File: src/rtl/usb_ctrl_pkg.sv
// -----------------------------------------------------------------------------
// usb_ctrl_pkg
// Shared definitions for the controller serial link (receiver and transmitter):
//   - operation nibbles for the four buttons
//   - coordinates the cursor starts from after reset
//   - receiver FSM state encoding
//   - bit positions inside the one-hot dir {L,R,U,D} and btn {A,B,X,Y} vectors
// -----------------------------------------------------------------------------
package usb_ctrl_pkg;

   localparam logic [3:0] OP_A = 4'b1001;
   localparam logic [3:0] OP_B = 4'b1011;
   localparam logic [3:0] OP_X = 4'b1101;
   localparam logic [3:0] OP_Y = 4'b1111;

   localparam logic [3:0] X0 = 4'd10;
   localparam logic [3:0] Y0 = 4'd8;

   localparam int FRAME_BITS = 8;

   typedef enum logic {
      ST_IDLE = 1'b0,
      ST_RECV = 1'b1
   } rx_state_t;

   localparam int DIR_L = 3;
   localparam int DIR_R = 2;
   localparam int DIR_U = 1;
   localparam int DIR_D = 0;

   localparam int BTN_A = 3;
   localparam int BTN_B = 2;
   localparam int BTN_X = 1;
   localparam int BTN_Y = 0;

endpackage

File: src/rtl/usb_serial_receiver_if.sv
// -----------------------------------------------------------------------------
// usb_serial_receiver_if
// Serial link bundle between the controller side and the host-side receiver.
//   bit_valid/cord_bit/op_bit : serial input, driven by the link (master)
//   x_out/y_out/op_out        : last received position and op nibble
//   dir/btn                   : one-hot move {L,R,U,D} / button {A,B,X,Y}
//   frame_valid/frame_err     : one-cycle frame strobe and malformed flag
//   timeout                   : one-cycle pulse when a partial frame is dropped
// -----------------------------------------------------------------------------
interface usb_serial_receiver_if;
   logic       bit_valid;
   logic       cord_bit;
   logic       op_bit;
   logic [3:0] x_out;
   logic [3:0] y_out;
   logic [3:0] op_out;
   logic [3:0] dir;
   logic [3:0] btn;
   logic       frame_valid;
   logic       frame_err;
   logic       timeout;

   modport master (
      output bit_valid, cord_bit, op_bit,
      input  x_out, y_out, op_out, dir, btn, frame_valid, frame_err, timeout
   );

   modport slave (
      input  bit_valid, cord_bit, op_bit,
      output x_out, y_out, op_out, dir, btn, frame_valid, frame_err, timeout
   );
endinterface

File: src/rtl/usb_frame_classify.sv
// -----------------------------------------------------------------------------
// usb_frame_classify
// Combinational classification of a completed frame against the held position.
//   i_prev_x/i_prev_y : position held before this frame
//   i_new_x/i_new_y   : position carried by this frame
//   i_op              : op nibble, i_trail : trailing op bits (must be zero)
//   o_dir             : one-hot {L,R,U,D} for a single-step move
//   o_btn             : one-hot {A,B,X,Y} for a button frame
//   o_err             : frame malformed (dir/btn forced to zero)
// -----------------------------------------------------------------------------
module usb_frame_classify
   import usb_ctrl_pkg::*;
(
   input  logic [3:0] i_prev_x,
   input  logic [3:0] i_prev_y,
   input  logic [3:0] i_new_x,
   input  logic [3:0] i_new_y,
   input  logic [3:0] i_op,
   input  logic [3:0] i_trail,
   output logic [3:0] o_dir,
   output logic [3:0] o_btn,
   output logic       o_err
);

   // 4-bit arithmetic gives the 0<->15 wrap for free
   logic [3:0] w_x_inc, w_x_dec, w_y_inc, w_y_dec;
   logic       w_x_same, w_y_same;

   assign w_x_inc  = i_prev_x + 4'd1;
   assign w_x_dec  = i_prev_x - 4'd1;
   assign w_y_inc  = i_prev_y + 4'd1;
   assign w_y_dec  = i_prev_y - 4'd1;
   assign w_x_same = (i_new_x == i_prev_x);
   assign w_y_same = (i_new_y == i_prev_y);

   always_comb begin
      o_dir = '0;
      o_btn = '0;
      o_err = 1'b0;
      if (i_trail != 4'd0) begin
         o_err = 1'b1;
      end else if (w_x_same && w_y_same) begin
         case (i_op)
            OP_A:    o_btn[BTN_A] = 1'b1;
            OP_B:    o_btn[BTN_B] = 1'b1;
            OP_X:    o_btn[BTN_X] = 1'b1;
            OP_Y:    o_btn[BTN_Y] = 1'b1;
            default: o_err        = 1'b1;
         endcase
      end else if (w_y_same && (i_new_x == w_x_dec)) begin
         o_dir[DIR_L] = 1'b1;
      end else if (w_y_same && (i_new_x == w_x_inc)) begin
         o_dir[DIR_R] = 1'b1;
      end else if (w_x_same && (i_new_y == w_y_inc)) begin
         o_dir[DIR_U] = 1'b1;
      end else if (w_x_same && (i_new_y == w_y_dec)) begin
         o_dir[DIR_D] = 1'b1;
      end else begin
         o_err = 1'b1;
      end
   end

endmodule

File: src/rtl/usb_serial_receiver.sv
// -----------------------------------------------------------------------------
// usb_serial_receiver
// Deserialises the coordinate and operation bit streams into 8-bit frames,
// MSB first, and publishes the decoded position / move / button per frame.
//   clk, reset : clock, asynchronous active-high reset
//   bus        : slave side of usb_serial_receiver_if (serial in, decoded out)
//   TIMEOUT    : idle cycles tolerated between bits inside a frame
// -----------------------------------------------------------------------------
module usb_serial_receiver
   import usb_ctrl_pkg::*;
#(
   parameter int TIMEOUT = 16
) (
   input  logic                 clk,
   input  logic                 reset,
   usb_serial_receiver_if.slave bus
);

   localparam int IDLE_W = $clog2(TIMEOUT + 1);

   rx_state_t         r_state, w_state_next;
   logic [2:0]        r_bit_cnt, w_bit_cnt_next;
   logic [6:0]        r_cord_sh, w_cord_sh_next;
   logic [6:0]        r_op_sh, w_op_sh_next;
   logic [IDLE_W-1:0] r_idle_cnt, w_idle_cnt_next;

   logic [3:0] r_x, r_y, r_op, r_dir, r_btn;
   logic [3:0] w_x_next, w_y_next, w_op_next, w_dir_next, w_btn_next;
   logic       r_fv, r_err, r_to;
   logic       w_fv_next, w_err_next, w_to_next;

   logic       w_commit, w_expire;
   logic [7:0] w_frame_cord, w_frame_op;
   logic [3:0] w_cls_dir, w_cls_btn;
   logic       w_cls_err;

   // The 8th bit is still on the pins when the frame commits
   assign w_frame_cord = {r_cord_sh, bus.cord_bit};
   assign w_frame_op   = {r_op_sh, bus.op_bit};

   assign w_commit = (r_state == ST_RECV) && bus.bit_valid &&
                     (r_bit_cnt == 3'(FRAME_BITS - 1));
   // A bit arriving on the expiring cycle wins, hence the !bit_valid term
   assign w_expire = (r_state == ST_RECV) && !bus.bit_valid &&
                     (r_idle_cnt == IDLE_W'(TIMEOUT - 1));

   usb_frame_classify u_classify (
      .i_prev_x (r_x),
      .i_prev_y (r_y),
      .i_new_x  (w_frame_cord[7:4]),
      .i_new_y  (w_frame_cord[3:0]),
      .i_op     (w_frame_op[7:4]),
      .i_trail  (w_frame_op[3:0]),
      .o_dir    (w_cls_dir),
      .o_btn    (w_cls_btn),
      .o_err    (w_cls_err)
   );

   // State register
   always_ff @(posedge clk or posedge reset) begin
      if (reset) r_state <= ST_IDLE;
      else       r_state <= w_state_next;
   end

   // Next-state logic
   always_comb begin
      w_state_next = r_state;
      case (r_state)
         ST_IDLE: if (bus.bit_valid)         w_state_next = ST_RECV;
         ST_RECV: if (w_commit || w_expire)  w_state_next = ST_IDLE;
         default:                            w_state_next = ST_IDLE;
      endcase
   end

   // Output / datapath next values
   always_comb begin
      w_bit_cnt_next  = r_bit_cnt;
      w_cord_sh_next  = r_cord_sh;
      w_op_sh_next    = r_op_sh;
      w_idle_cnt_next = r_idle_cnt;
      w_x_next        = r_x;
      w_y_next        = r_y;
      w_op_next       = r_op;
      w_dir_next      = r_dir;
      w_btn_next      = r_btn;
      w_fv_next       = 1'b0;
      w_err_next      = 1'b0;
      w_to_next       = 1'b0;
      if (bus.bit_valid) begin
         w_cord_sh_next  = {r_cord_sh[5:0], bus.cord_bit};
         w_op_sh_next    = {r_op_sh[5:0], bus.op_bit};
         w_idle_cnt_next = '0;
         if (w_commit) begin
            w_bit_cnt_next = '0;
            w_x_next       = w_frame_cord[7:4];
            w_y_next       = w_frame_cord[3:0];
            w_op_next      = w_frame_op[7:4];
            w_dir_next     = w_cls_dir;
            w_btn_next     = w_cls_btn;
            w_err_next     = w_cls_err;
            w_fv_next      = 1'b1;
         end else begin
            w_bit_cnt_next = r_bit_cnt + 3'd1;
         end
      end else if (r_state == ST_RECV) begin
         if (w_expire) begin
            w_bit_cnt_next  = '0;
            w_cord_sh_next  = '0;
            w_op_sh_next    = '0;
            w_idle_cnt_next = '0;
            w_to_next       = 1'b1;
         end else begin
            w_idle_cnt_next = r_idle_cnt + IDLE_W'(1);
         end
      end
   end

   always_ff @(posedge clk or posedge reset) begin
      if (reset) begin
         r_bit_cnt  <= '0;
         r_cord_sh  <= '0;
         r_op_sh    <= '0;
         r_idle_cnt <= '0;
         r_x        <= X0;
         r_y        <= Y0;
         r_op       <= '0;
         r_dir      <= '0;
         r_btn      <= '0;
         r_fv       <= 1'b0;
         r_err      <= 1'b0;
         r_to       <= 1'b0;
      end else begin
         r_bit_cnt  <= w_bit_cnt_next;
         r_cord_sh  <= w_cord_sh_next;
         r_op_sh    <= w_op_sh_next;
         r_idle_cnt <= w_idle_cnt_next;
         r_x        <= w_x_next;
         r_y        <= w_y_next;
         r_op       <= w_op_next;
         r_dir      <= w_dir_next;
         r_btn      <= w_btn_next;
         r_fv       <= w_fv_next;
         r_err      <= w_err_next;
         r_to       <= w_to_next;
      end
   end

   assign bus.x_out       = r_x;
   assign bus.y_out       = r_y;
   assign bus.op_out      = r_op;
   assign bus.dir         = r_dir;
   assign bus.btn         = r_btn;
   assign bus.frame_valid = r_fv;
   assign bus.frame_err   = r_err;
   assign bus.timeout     = r_to;

endmodule

File: src/flat_wrapper.sv
// flat-port wrapper written by rule: the top's interface ports become plain ports
module usb_serial_receiver_flat import usb_ctrl_pkg::*;
#(
   parameter int TIMEOUT = 16
)
  (clk, reset, bus_bit_valid, bus_cord_bit, bus_op_bit, bus_x_out, bus_y_out, bus_op_out, bus_dir, bus_btn, bus_frame_valid, bus_frame_err, bus_timeout);
  usb_serial_receiver_if bus_i ();
  input  logic clk;
  input  logic reset;
  input wire logic [$bits(bus_i.bit_valid)-1:0] bus_bit_valid;
  input wire logic [$bits(bus_i.cord_bit)-1:0] bus_cord_bit;
  input wire logic [$bits(bus_i.op_bit)-1:0] bus_op_bit;
  output wire logic [$bits(bus_i.x_out)-1:0] bus_x_out;
  output wire logic [$bits(bus_i.y_out)-1:0] bus_y_out;
  output wire logic [$bits(bus_i.op_out)-1:0] bus_op_out;
  output wire logic [$bits(bus_i.dir)-1:0] bus_dir;
  output wire logic [$bits(bus_i.btn)-1:0] bus_btn;
  output wire logic [$bits(bus_i.frame_valid)-1:0] bus_frame_valid;
  output wire logic [$bits(bus_i.frame_err)-1:0] bus_frame_err;
  output wire logic [$bits(bus_i.timeout)-1:0] bus_timeout;
  assign bus_i.bit_valid = bus_bit_valid;
  assign bus_i.cord_bit = bus_cord_bit;
  assign bus_i.op_bit = bus_op_bit;
  assign bus_x_out = bus_i.x_out;
  assign bus_y_out = bus_i.y_out;
  assign bus_op_out = bus_i.op_out;
  assign bus_dir = bus_i.dir;
  assign bus_btn = bus_i.btn;
  assign bus_frame_valid = bus_i.frame_valid;
  assign bus_frame_err = bus_i.frame_err;
  assign bus_timeout = bus_i.timeout;
  usb_serial_receiver #(.TIMEOUT(TIMEOUT)) u_core (.clk(clk), .reset(reset), .bus(bus_i));
endmodule
File: config.mk
export PLATFORM = ihp-sg13g2
export DESIGN_NAME = usb_serial_receiver_flat
export DESIGN_NICKNAME = d
export VERILOG_FILES = /design/src/rtl/usb_ctrl_pkg.sv /design/src/rtl/usb_serial_receiver_if.sv /design/src/rtl/usb_frame_classify.sv /design/src/rtl/usb_serial_receiver.sv /design/src/flat_wrapper.sv
export SDC_FILE = /design/constraint.sdc
export NUM_CORES = 1
export LEC_CHECK = 0
export ABC_CLOCK_PERIOD_IN_PS = 1900
export BUFFER_PORTS_ARGS = -buffer_cell sg13g2_buf_4
export CORE_MARGIN = 24
export CORE_UTILIZATION = 55
export DETAILED_ROUTE_END_ITERATION = 8
export GPL_TIMING_DRIVEN = 0
export PLACE_DENSITY = 0.86
export SLEW_MARGIN = 30
export SYNTH_ARGS = -nofsm -noshare
export SYNTH_HDL_FRONTEND = slang
export SYNTH_SLANG_ARGS = --single-unit
File: constraint.sdc
create_clock -name clk -period 1.9 [get_ports clk]
set_input_delay 0.475 -clock clk [delete_from_list [all_inputs] [get_ports clk]]
set_output_delay 0.475 -clock clk [all_outputs]
set_load 0.01 [all_outputs]
### Word level (Yosys, flattened, before mapping)

Index checks and enable logic that the tools add are counted.

* $add $sub $neg: 6
* reduce and logical (&&, ||, !) cells: 17
* bitwise operators: 1
* mux-type cells: 43
* equal/unequal tests: 12

Operators with widths (count)
* $mux W7: 4
* $mux W1: 25
* $eq A4 B4 Y1: 6
* $eq A4 B4 Y1 const B: 4
* $mux W4: 4
* $mux W3: 5
* $mux W5: 3
* $logic_and A1 B1 Y1: 9
* $add A4 B1 Y4 const B: 2
* $sub A4 B1 Y4 const B: 2
* $add A5 B1 Y5 const B: 1
* $eq A5 B4 Y1 const B: 1
* $reduce_and A2 Y1: 2
* $reduce_bool A2 Y1: 2
* $reduce_bool A4 Y1: 1
* $reduce_or A4 Y1: 1
* $add A3 B1 Y3 const B: 1
* $eq A3 B3 Y1 const B: 1
* $mux W2: 1
* $pmux W1 S2: 1
* $logic_not A1 Y1: 1
* $logic_or A1 B1 Y1: 1
* $not A1 Y1: 1

* bits in registers: 46
* input bits: 5
* output and inout port bits: 23
* logic and storage cells: 92

### Depth between registers and ports, before layout

Gate-level depths: netlist (run 1).

* depth in word-level cells: 11
* gate-level depth with buffers: 7
* gate-level depth less buffers: 6

### Modules after synthesis

A second synthesis (run 1) with hierarchy kept.

* cell total of the unflattened synthesis: 211
* area total of the unflattened synthesis: 4017.0 um^2

By module, submodules not included
* usb_serial_receiver: area an instance 3389.3 um^2, sequential area each 2253.5 um^2, instances 1, cells an instance 153
* usb_frame_classify: area an instance 627.7 um^2, sequential area each 0.0 um^2, instances 1, cells an instance 58

### Least setup slack after synthesis (run 1)

OpenSTA, ideal clock, no wires.

* kind: input -> register
* start point: in bus_op_bit
* end point: reg u_core.r_btn[1], in the netlist u_core.bus.btn[1]
* buffers on the path: 0
* path slack: 510 ps
* arrival: 1264 ps
* stages on the path: 6
* required time: 1773 ps
* library setup time: 127 ps
* path through: nor4_1 nand3_1 or3_1 or2_1 or2_1 o21ai_1

* word-level cells in the longest chain between the ends: 2

Ends and longest elaborated chain
* start, declared: RTL line flat_wrapper.sv:12 `input wire logic [$bits(bus_i.op_bit)-1:0] bus_op_bit;`
* $reduce_bool A4 Y1: RTL line usb_frame_classify.sv:40 `if (i_trail != 4'd0) begin`
* $mux W4: RTL line usb_frame_classify.sv:40
* end signal, assigned: RTL line usb_serial_receiver.sv:141 `r_btn <= w_btn_next;`
* end, declared: RTL line usb_serial_receiver.sv:27 `logic [3:0] r_x, r_y, r_op, r_dir, r_btn;`

No other way between the ends.
A chain may end at the register's enable or synchronous reset.

### Final worst setup path (run 1)

Same ends and word-level chain as after synthesis.

==> impl_metrics.yaml, run 1 <==
status:
  status: "completed"
floorplan:
  num_tap_cells: 0
  die_y_um: 134
  die_x_um: 134
  core_area_um2: 7150
  start_util_pct: 57.0
  ios: 28
  rows: 22
  design.die.area_um2: 18000
global_route:
  grt_pass1_vias: 1787
  grt_util_all_layers_pct: 5.70
  grt_overflow: 0
  grt_max_degree: 9
  antenna_found_initial: 0
  grt_pass1_wl_um: 11300
synth:
  synth.net_count: 240
  synth_top_cells_by_count: "dfrbpq_1, inv_1, o21ai_1"
  synth_cells: 235
  synth_ff_type: "dfrbpq_1"
  synth.yosys.seq_area_share_pct: 55.3
  synth_area_um2: 4080
  synth_area_per_cell_um2: 17.3
  synthTopCellsByArea: "dfrbpq_1, a22oi_1, mux2_1"
  yosysTopAreaCell: "dfrbpq_1"
  ys_warn_count: 1
  synth_top_area_share_pct: 55.3
  ys_ff_latch: 46
  ys_types: 27
  synth_most_common_cell: "dfrbpq_1"
setup_path:
  crit_required_ns: 1.99
  cp_max_fo: 4
  start_kind: "input pin"
  crit_cells: 7
  worst_path_most_repeated_cell: "or2_1"
  crit_buf_inv: 1
  critPathKind: "input pin to flip-flop"
  arrival_ns: 1.65
  end_kind: "flip-flop"
  path_delay_family: "simple AND/OR/NAND/NOR gates"
  crit_path_cell_trace: "buf_4, nor4_1, nand3_1, or3_1, or2_1, or2_1, o21ai_1"
  slowest_stage: "nor4_1"
  max_stage_delay_ns: 0.36
  reg2regPathDepth: 6
finish:
  drive_gt1_share_pct: 13.2
  regArea_um2: 2250
  area_growth_pct: 15.6
  finalNetCount: 293
  post-route-util_pct: 65.9
  multi_input_area_um2: 1570
  fin_cells: 288
  diodes: 0
  fillers: 358
clocking:
  htreeDepth: 3
  cts_buffers: 9
  clkTransAtPathRegs_ns: 0.04
  cts_tree: "done"
  clock_latency_ns: 0.22
  clockBufferDepth: 2
  cts-root-buf: "buf_4"
  cts_sinks: 46
  hold_buffers: 0
  cts_resized: 0
  cts_setup_buffers: 0
power:
  switching_share_pct: 24.1
  leakage_nw: 178
  p_seq_share_pct: 61.2
  p_switching_w: 0.000684
  power.density_nw_per_um2: 602
  p_int_w: 0.00215
  ir_drop_mv: 4.32
  pwr-share-comb_pct: 25.4
  power.share.clock_pct: 13.4
timing:
  maxSlewHeadroom_pct: 81.9
  hold_viol: 0
  setup_violations: 0
  fin_crit_ns: 1.56
  skew_ns: 0.00247
  drv_fanout: 0
  max_freq_ghz: 0.642
  worst_pin_slew_ns: 0.455
  min_period_over_period_pct: 81.9
  tns_ns: 0
  rsz0062_at_grt: "no"
  finalMaxSlewViolations: 0
placement:
  port_buffers: 26
  gp_congestion: 0.493
  place_inst: 277
  post-dp-hpwl_um: 5440
run:
  max-cap-violations: 0
routing:
  viasPerCell: 6.23
  wl_um: 7020
  drc: 0
  drtAntennaViolNets: 0
  drtPass1Iterations: 4
  wl_per_cell_um: 24.4
  first_iter_violations: 103
  num_vias: 1794
worst_hold_path:
  min_delay_path_depth: 2
  hp-class: "flip-flop to flip-flop"
area by class of cell:
cell class	count	area share (%)
flip-flops and latches	46	47.8
clock buffers	9	2.77
clock inverters	2	0.231
repair buffers	42	10.5
inverters	30	3.47
multi-input cells	149	33.3
plain buffers	10	1.93
power groups by stage:
stage	Clock [W]	Sequential (W)	Combinational (W)
2_1_floorplan	0	0.00174	0.000429
3_3_place_gp	0	0.00175	0.000679
3_5_place_dp	0	0.00175	0.000715
4_1_cts	0.000388	0.00174	0.000724
5_1_grt	0.000426	0.00176	0.000793
6_report	0.000379	0.00174	0.000720
registers in the layout, indices dropped and copies added (netlist names):
name / flops
u_core.r_cord_sh: 7
u_core.r_op_sh: 7
u_core.r_idle_cnt: 5
u_core.bus.btn: 4
u_core.bus.dir: 4
u_core.bus.op_out: 4
u_core.bus.x_out: 4
u_core.bus.y_out: 4
u_core.r_bit_cnt: 3
u_core.bus.frame_err: 1
u_core.bus.frame_valid: 1
u_core.bus.timeout: 1
u_core.r_state: 1
logic make-up after synthesis:
kind of cell,Yosys count,synth area share (%)
simple gates,76,16.7
compound gates,47,11.6
flops,46,55.3
buf+inv,40,6.23
xor+xnor,16,5.70
mux,10,4.45
final timing paths:
check,from,end,slack [ns]
setup / recovery,bus_op_bit,u_core.bus.btn[1],0.34
hold / removal,u_core.r_idle_cnt[4],u_core.r_idle_cnt[4],0.30
setup reg to reg,u_core.r_op_sh[0],u_core.bus.btn[1],0.41
hold reg to reg,u_core.r_idle_cnt[4],u_core.r_idle_cnt[4],0.30
max in group asynchronous,reset,u_core.r_op_sh[1],0.52
min in group asynchronous,reset,u_core.bus.x_out[2],0.54
cells in the final DEF (no fill, tap or decap), types with 7 or more instances in the layout:
cell	count
dfrbpq_1	46
buf_4	35
inv_1	32
buf_1	24
o21ai_1	19
a22oi_1	18
nand2_1	16
nor2_1	14
mux2_1	10
xnor2_1	9
nor2b_1	8
xor2_1	7
routing by layer:
layer	global-route usage [%]	wire, µm	up-vias
Metal1	-	-	935
Metal2	14.9	3810	808
Metal3	8.60	2960	51
Metal4	0	249	0
Metal5	0	0	-
worst register-to-register path, stage delays in order (launching register included):
cell and delay (ns):
dfrbpq_1 0.19, nor4_1 0.41, nand3_1 0.19, or3_1 0.20, or2_1 0.14, or2_1 0.13, o21ai_1 0.09
stage by stage:
| step | hold slack [ns] | worst slack (ns) | area (µm²) | power [W] |
|---|---|---|---|---|
| global placement | 0.276 | 0.0778 | 4450 | 0.00242 |
| detailed placement | 0.282 | 0.162 | 4570 | 0.00247 |
| floorplan | 0.265 | 0.414 | 4080 | 0.00217 |
| CTS | 0.299 | 0.403 | 4710 | 0.00285 |
| global route | 0.315 | 0.299 | 4710 | 0.00298 |
| finish | 0.298 | 0.343 | 4710 | 0.00283 |
(Power assumes the default switching activity.)
==> inputs of run 2 (changes only) <==
- ABC_CLOCK_PERIOD_IN_PS: 1900 -> 1500
- clock period: 1.9 -> 1.5 ns (I/O delays scaled with it)
==> run 2 against run 1 <==
Effect of this change:
- clock-buffer cell count is the same
- clock power is 26% higher
- cell count rose by 0.35%
- register-to-register slack worse by 0.31 ns
- critical path type is now flip-flop to flip-flop
==> impl_metrics.yaml, run 2 (same netlist as run 1, synthesis figures left out) <==
global_route:
  grt_pass1_vias: 1787
  grt_max_degree: 9
  grt_util_all_layers_pct: 5.70
  grt_overflow: 0
  antenna_found_initial: 0
  grt_pass1_wl_um: 11300
floorplan:
  start_util_pct: 57.0
  die_y_um: 134
  die_x_um: 134
  num_tap_cells: 0
  rows: 22
  design.die.area_um2: 18000
  core_area_um2: 7150
  ios: 28
power:
  power.total_w: 0.00360
  power.density_nw_per_um2: 761
  ir_drop_mv: 5.47
  leakage_nw: 179
finish:
  fin_area_um2: 4730
  drive_gt1_share_pct: 14.2
  regArea_um2: 2250
  top_regs: "u_core.r_cord_sh: 7 flops, u_core.r_op_sh: 7 flops, u_core.r_idle_cnt: 5 flops"
  finalNetCount: 294
  fin_cells: 289
  layout_commonest_cell: "dfrbpq_1"
  post-route-util_pct: 66.2
  multi_input_area_um2: 1580
  diodes: 0
  fillers: 350
  mostFrequentLayoutCells: "dfrbpq_1, buf_4, inv_1, buf_1, o21ai_1"
  area_growth_pct: 16.1
clocking:
  clkTransAtPathRegs_ns: 0.04
  clock_latency_ns: 0.23
  htreeDepth: 3
  cts_sinks: 46
  cts_tree: "done"
  cts-root-buf: "buf_4"
  hold_buffers: 0
  clockBufferDepth: 2
  cts_buffers: 9
timing:
  worst_pin_slew_ns: 0.318
  min_period_over_period_pct: 93.6
  fin_crit_ns: 1.40
  drv_fanout: 0
  skew_ns: 0.00271
  rsz0062_at_grt: "no"
  holdWs_ns: 0.299
  setup_violations: 0
  maxSlewHeadroom_pct: 87.3
  max_freq_ghz: 0.712
  finalMaxSlewViolations: 0
  hold_viol: 0
setup_path:
  crit_start: "u_core.r_cord_sh[6]"
  crit_required_ns: 1.59
  start_kind: "flip-flop"
  reg2regPathDepth: 7
  slowest_stage: "or4_1"
  end_kind: "flip-flop"
  max_stage_delay_ns: 0.27
  worst_path_most_repeated_cell: "or2_1"
  arrival_ns: 1.50
  cp_max_fo: 8
  crit_path_cell_trace: "xnor2_1, buf_2, or4_1, or3_1, or2_1, or2_1, o21ai_1"
  critPathKind: "flip-flop to flip-flop"
  r2r-start: "u_core.r_cord_sh[6]"
placement:
  port_buffers: 26
  placed_area_um2: 4570
  gp_congestion: 0.493
  post-dp-hpwl_um: 5440
  place_inst: 277
routing:
  routed.top_layer: "Metal4"
  wl_metal3_um: 2950
  num_vias: 1816
  wl_metal4_um: 178
  first_iter_violations: 117
  drc: 0
  drtAntennaViolNets: 0
  drtPass1Iterations: 4
  viasPerCell: 6.28
  wl_metal2_um: 3900
  wl_per_cell_um: 24.3
  wl_um: 7040
worst_hold_path:
  min_from: "u_core.r_idle_cnt[4]"
  hp-class: "flip-flop to flip-flop"
  min_delay_path_depth: 2
status:
  status: "completed"
run:
  max-cap-violations: 0
[run 2: cell count changes in the layout (fill, tap and decap cells not counted)]
cell,change
nor4_2,+1
buf_2,+2
buf_1,-1
nor4_1,-1
[run 2: critical path, delay by kind of cell, from the launching register on]
family | cells | cell delay, ns
flops | 1 | 0.21
compound gates | 1 | 0.09
xor+xnor | 1 | 0.13
simple gates | 4 | 0.71
buf+inv | 1 | 0.13
[run 2: layout make-up]
class | count | area share, %
Sequential cell | 46 | 47.6
Multi-Input combinational cell | 149 | 33.4
Timing Repair Buffer | 43 | 10.7
Inverter | 30 | 3.45
Clock buffer | 9 | 2.76
Buffer | 10 | 1.92
Clock inverter | 2 | 0.230
[run 2: report_power, final]
part	total (W)	internal [W]	switching, W
registers	0.00220	0.00201	0.000186
clock network	0.000479	0.000224	0.000255
logic	0.000921	0.000491	0.000430
[run 2: through the flow]
step / setup WS [ns] / TNS, ns
floorplan: 0.114 / 0
global placement: -0.222 / -10.26
detailed placement: -0.138 / -0.580
CTS: 0.0595 / 0
global route: 0.00499 / 0
finish: 0.0960 / 0
[run 2: final timing paths]
kind	to	slack, ns
worst max-delay path	u_core.bus.btn[1]	0.1
worst min-delay path	u_core.r_idle_cnt[4]	0.30
worst max register to register	u_core.bus.btn[1]	0.1
worst min register to register	u_core.r_idle_cnt[4]	0.30
max in group asynchronous	u_core.r_op_sh[4]	0.22
min in group asynchronous	u_core.bus.x_out[2]	0.44
[run 2: routing by layer]
metal / vias to the layer above / GRT usage (%)
Metal1: 939 / -
Metal2: 832 / 14.9
Metal3: 45 / 8.60
Metal4: 0 / 0
Metal5: - / 0
[run 2: timing repair]
| item | in CTS | in global routing |
|---|---|---|
| setup endpoints to repair | 0 | 4 |
| setup buffers | 0 | 1 |
| gates resized for setup | 0 | 3 |
==> inputs of run 3 (changes only) <==
- GPL_TIMING_DRIVEN: 0 -> unset
==> run 3 against run 2 <==
Effect of this change:
- flip-flop and latch count did not move
- critical path type unchanged
- global-route usage fell by 0.057 points
- critical endpoint is now u_core.bus.btn[0]
- fmax rose by 5.6%
==> impl_metrics.yaml, run 3 (same netlist as run 1, synthesis figures left out) <==
timing:
  finalMaxSlewViolations: 0
  maxSlewHeadroom_pct: 89.4
  worst_pin_slew_ns: 0.266
  min_period_over_period_pct: 88.7
  rsz0062_at_grt: "no"
  max_freq_ghz: 0.752
  setup_violations: 0
  skew_ns: 0.00448
  drv_fanout: 0
  tns_ns: 0
  hold_viol: 0
  fin_crit_ns: 1.33
routing:
  viasPerCell: 6.18
  drtAntennaViolNets: 0
  drc: 0
  wl_per_cell_um: 24.1
  wl_metal2_um: 3920
  first_iter_violations: 115
  drtPass1Iterations: 4
  wl_metal3_um: 2900
  num_vias: 1785
  wl_um: 6970
  wl_metal4_um: 141
setup_path:
  arrival_ns: 1.43
  cp_max_fo: 5
  end_kind: "flip-flop"
  r2r-start: "u_core.r_cord_sh[2]"
  reg2regPathDepth: 6
  crit_required_ns: 1.60
  r2r_setup_slack_ns: 0.17
  slowest_stage: "dfrbpq_1"
  max_stage_delay_ns: 0.25
  worst_path_most_repeated_cell: "or2_1"
  r2r_end: "u_core.bus.btn[0]"
  critPathKind: "flip-flop to flip-flop"
  start_kind: "flip-flop"
  crit_path_cell_trace: "xor2_1, nand4_1, or3_1, or2_1, or2_1, o21ai_1"
worst_hold_path:
  min_delay_path_depth: 2
  hold_end: "u_core.r_idle_cnt[0]"
  hp-class: "input pin to flip-flop"
  min_from: "bus_bit_valid"
finish:
  area_growth_pct: 16.1
  diodes: 0
  top_regs: "u_core.r_cord_sh: 7 flops, u_core.r_op_sh: 7 flops, u_core.r_idle_cnt: 5 flops"
  post-route-util_pct: 66.2
  drive_gt1_share_pct: 14.9
  layout_commonest_cell: "dfrbpq_1"
  finalNetCount: 294
  mostFrequentLayoutCells: "dfrbpq_1, buf_4, inv_1, buf_1, o21ai_1"
  fin_area_um2: 4730
power:
  ir_drop_mv: 6.81
  power.total_w: 0.00360
  power.share.clock_pct: 13.4
  p_switching_w: 0.000873
  leakage_nw: 181
  power.density_nw_per_um2: 761
  p_int_w: 0.00273
  p_seq_share_pct: 60.9
  pwr-share-comb_pct: 25.8
  switching_share_pct: 24.3
global_route:
  grt_pass1_wl_um: 11400
  antenna_found_initial: 0
  grt_util_all_layers_pct: 5.64
  grt_max_degree: 9
  grt_pass1_vias: 1825
  grt_overflow: 0
clocking:
  cts_setup_buffers: 0
  clockBufferDepth: 2
  htreeDepth: 3
  cts_sinks: 46
  cts_resized: 0
  clkTransAtPathRegs_ns: 0.05
  cts-root-buf: "buf_4"
  hold_buffers: 0
  cts_tree: "done"
  cts_buffers: 9
  clock_latency_ns: 0.23
run:
  max-cap-violations: 0
status:
  status: "completed"
floorplan:
  ios: 28
  core_area_um2: 7150
  die_y_um: 134
  die_x_um: 134
  num_tap_cells: 0
  rows: 22
  design.die.area_um2: 18000
  start_util_pct: 57.0
placement:
  gp_congestion: 0.496
  placed_area_um2: 4590
  post-dp-hpwl_um: 5400
  port_buffers: 27
==> run 3: cell types whose count changed in the layout (fill, tap and decap cells not counted) <==
cell    delta
buf_2      +2
nor4_2     -1
nor4_1     +1
buf_1      -3
buf_4      +1
==> run 3: area by class of cell <==
class,instances,area [µm²]
inverter,30,163
clock inverter,2,10.9
sequential,46,2250
fill,345,2410
clock buffer,9,131
multi-input combinational,149,1570
timing repair buffer,53,606
==> run 3: through the flow <==
| step | worst slack (ns) | hold slack [ns] | cells |
|---|---|---|---|
| after CTS | 0.173 | 0.274 | 289 |
| final | 0.170 | 0.287 | 289 |
| after global routing | 0.0354 | 0.264 | 289 |
| after detailed placement | 0.0709 | 0.283 | 278 |
| after global placement | 0.120 | 0.279 | 278 |
| after floorplan | 0.114 | 0.265 | 235 |
==> run 3: layer usage <==
| metal | global-route usage [%] | up-vias | part of all wire [%] |
|---|---|---|---|
| Metal1 | - | 943 | - |
| Metal2 | 15.0 | 803 | 56 |
| Metal3 | 8.38 | 37 | 42 |
| Metal4 | 0 | 2 | 2.0 |
| Metal5 | 0 | - | 0.057 |
==> run 3: worst max-delay path by stage <==
stage,from,endpoint,depth (start not counted)
2_1_floorplan,reset,u_core.bus.btn[0],1
3_3_place_gp,bus_cord_bit,u_core.bus.btn[0],7
3_5_place_dp,bus_cord_bit,u_core.bus.btn[0],7
4_1_cts,u_core.r_cord_sh[2],u_core.bus.btn[0],6
5_1_grt,u_core.r_cord_sh[2],u_core.bus.btn[0],6
6_report,u_core.r_cord_sh[2],u_core.bus.btn[0],6
==> run 3: power by group through the flow <==
stage	Combinational, W	Clock, W	Sequential (W)
after floorplan	0.000543	0	0.00220
after global placement	0.000897	0	0.00220
after detailed placement	0.000929	0	0.00221
after CTS	0.000937	0.000497	0.00219
after global routing	0.00102	0.000540	0.00222
final	0.000928	0.000481	0.00219
==> run 3: critical path, delay by kind of cell (launching register included) <==
family / cells / cell delay [ns]
flops: 1 / 0.25
xor+xnor: 1 / 0.21
simple gates: 4 / 0.66
compound gates: 1 / 0.08
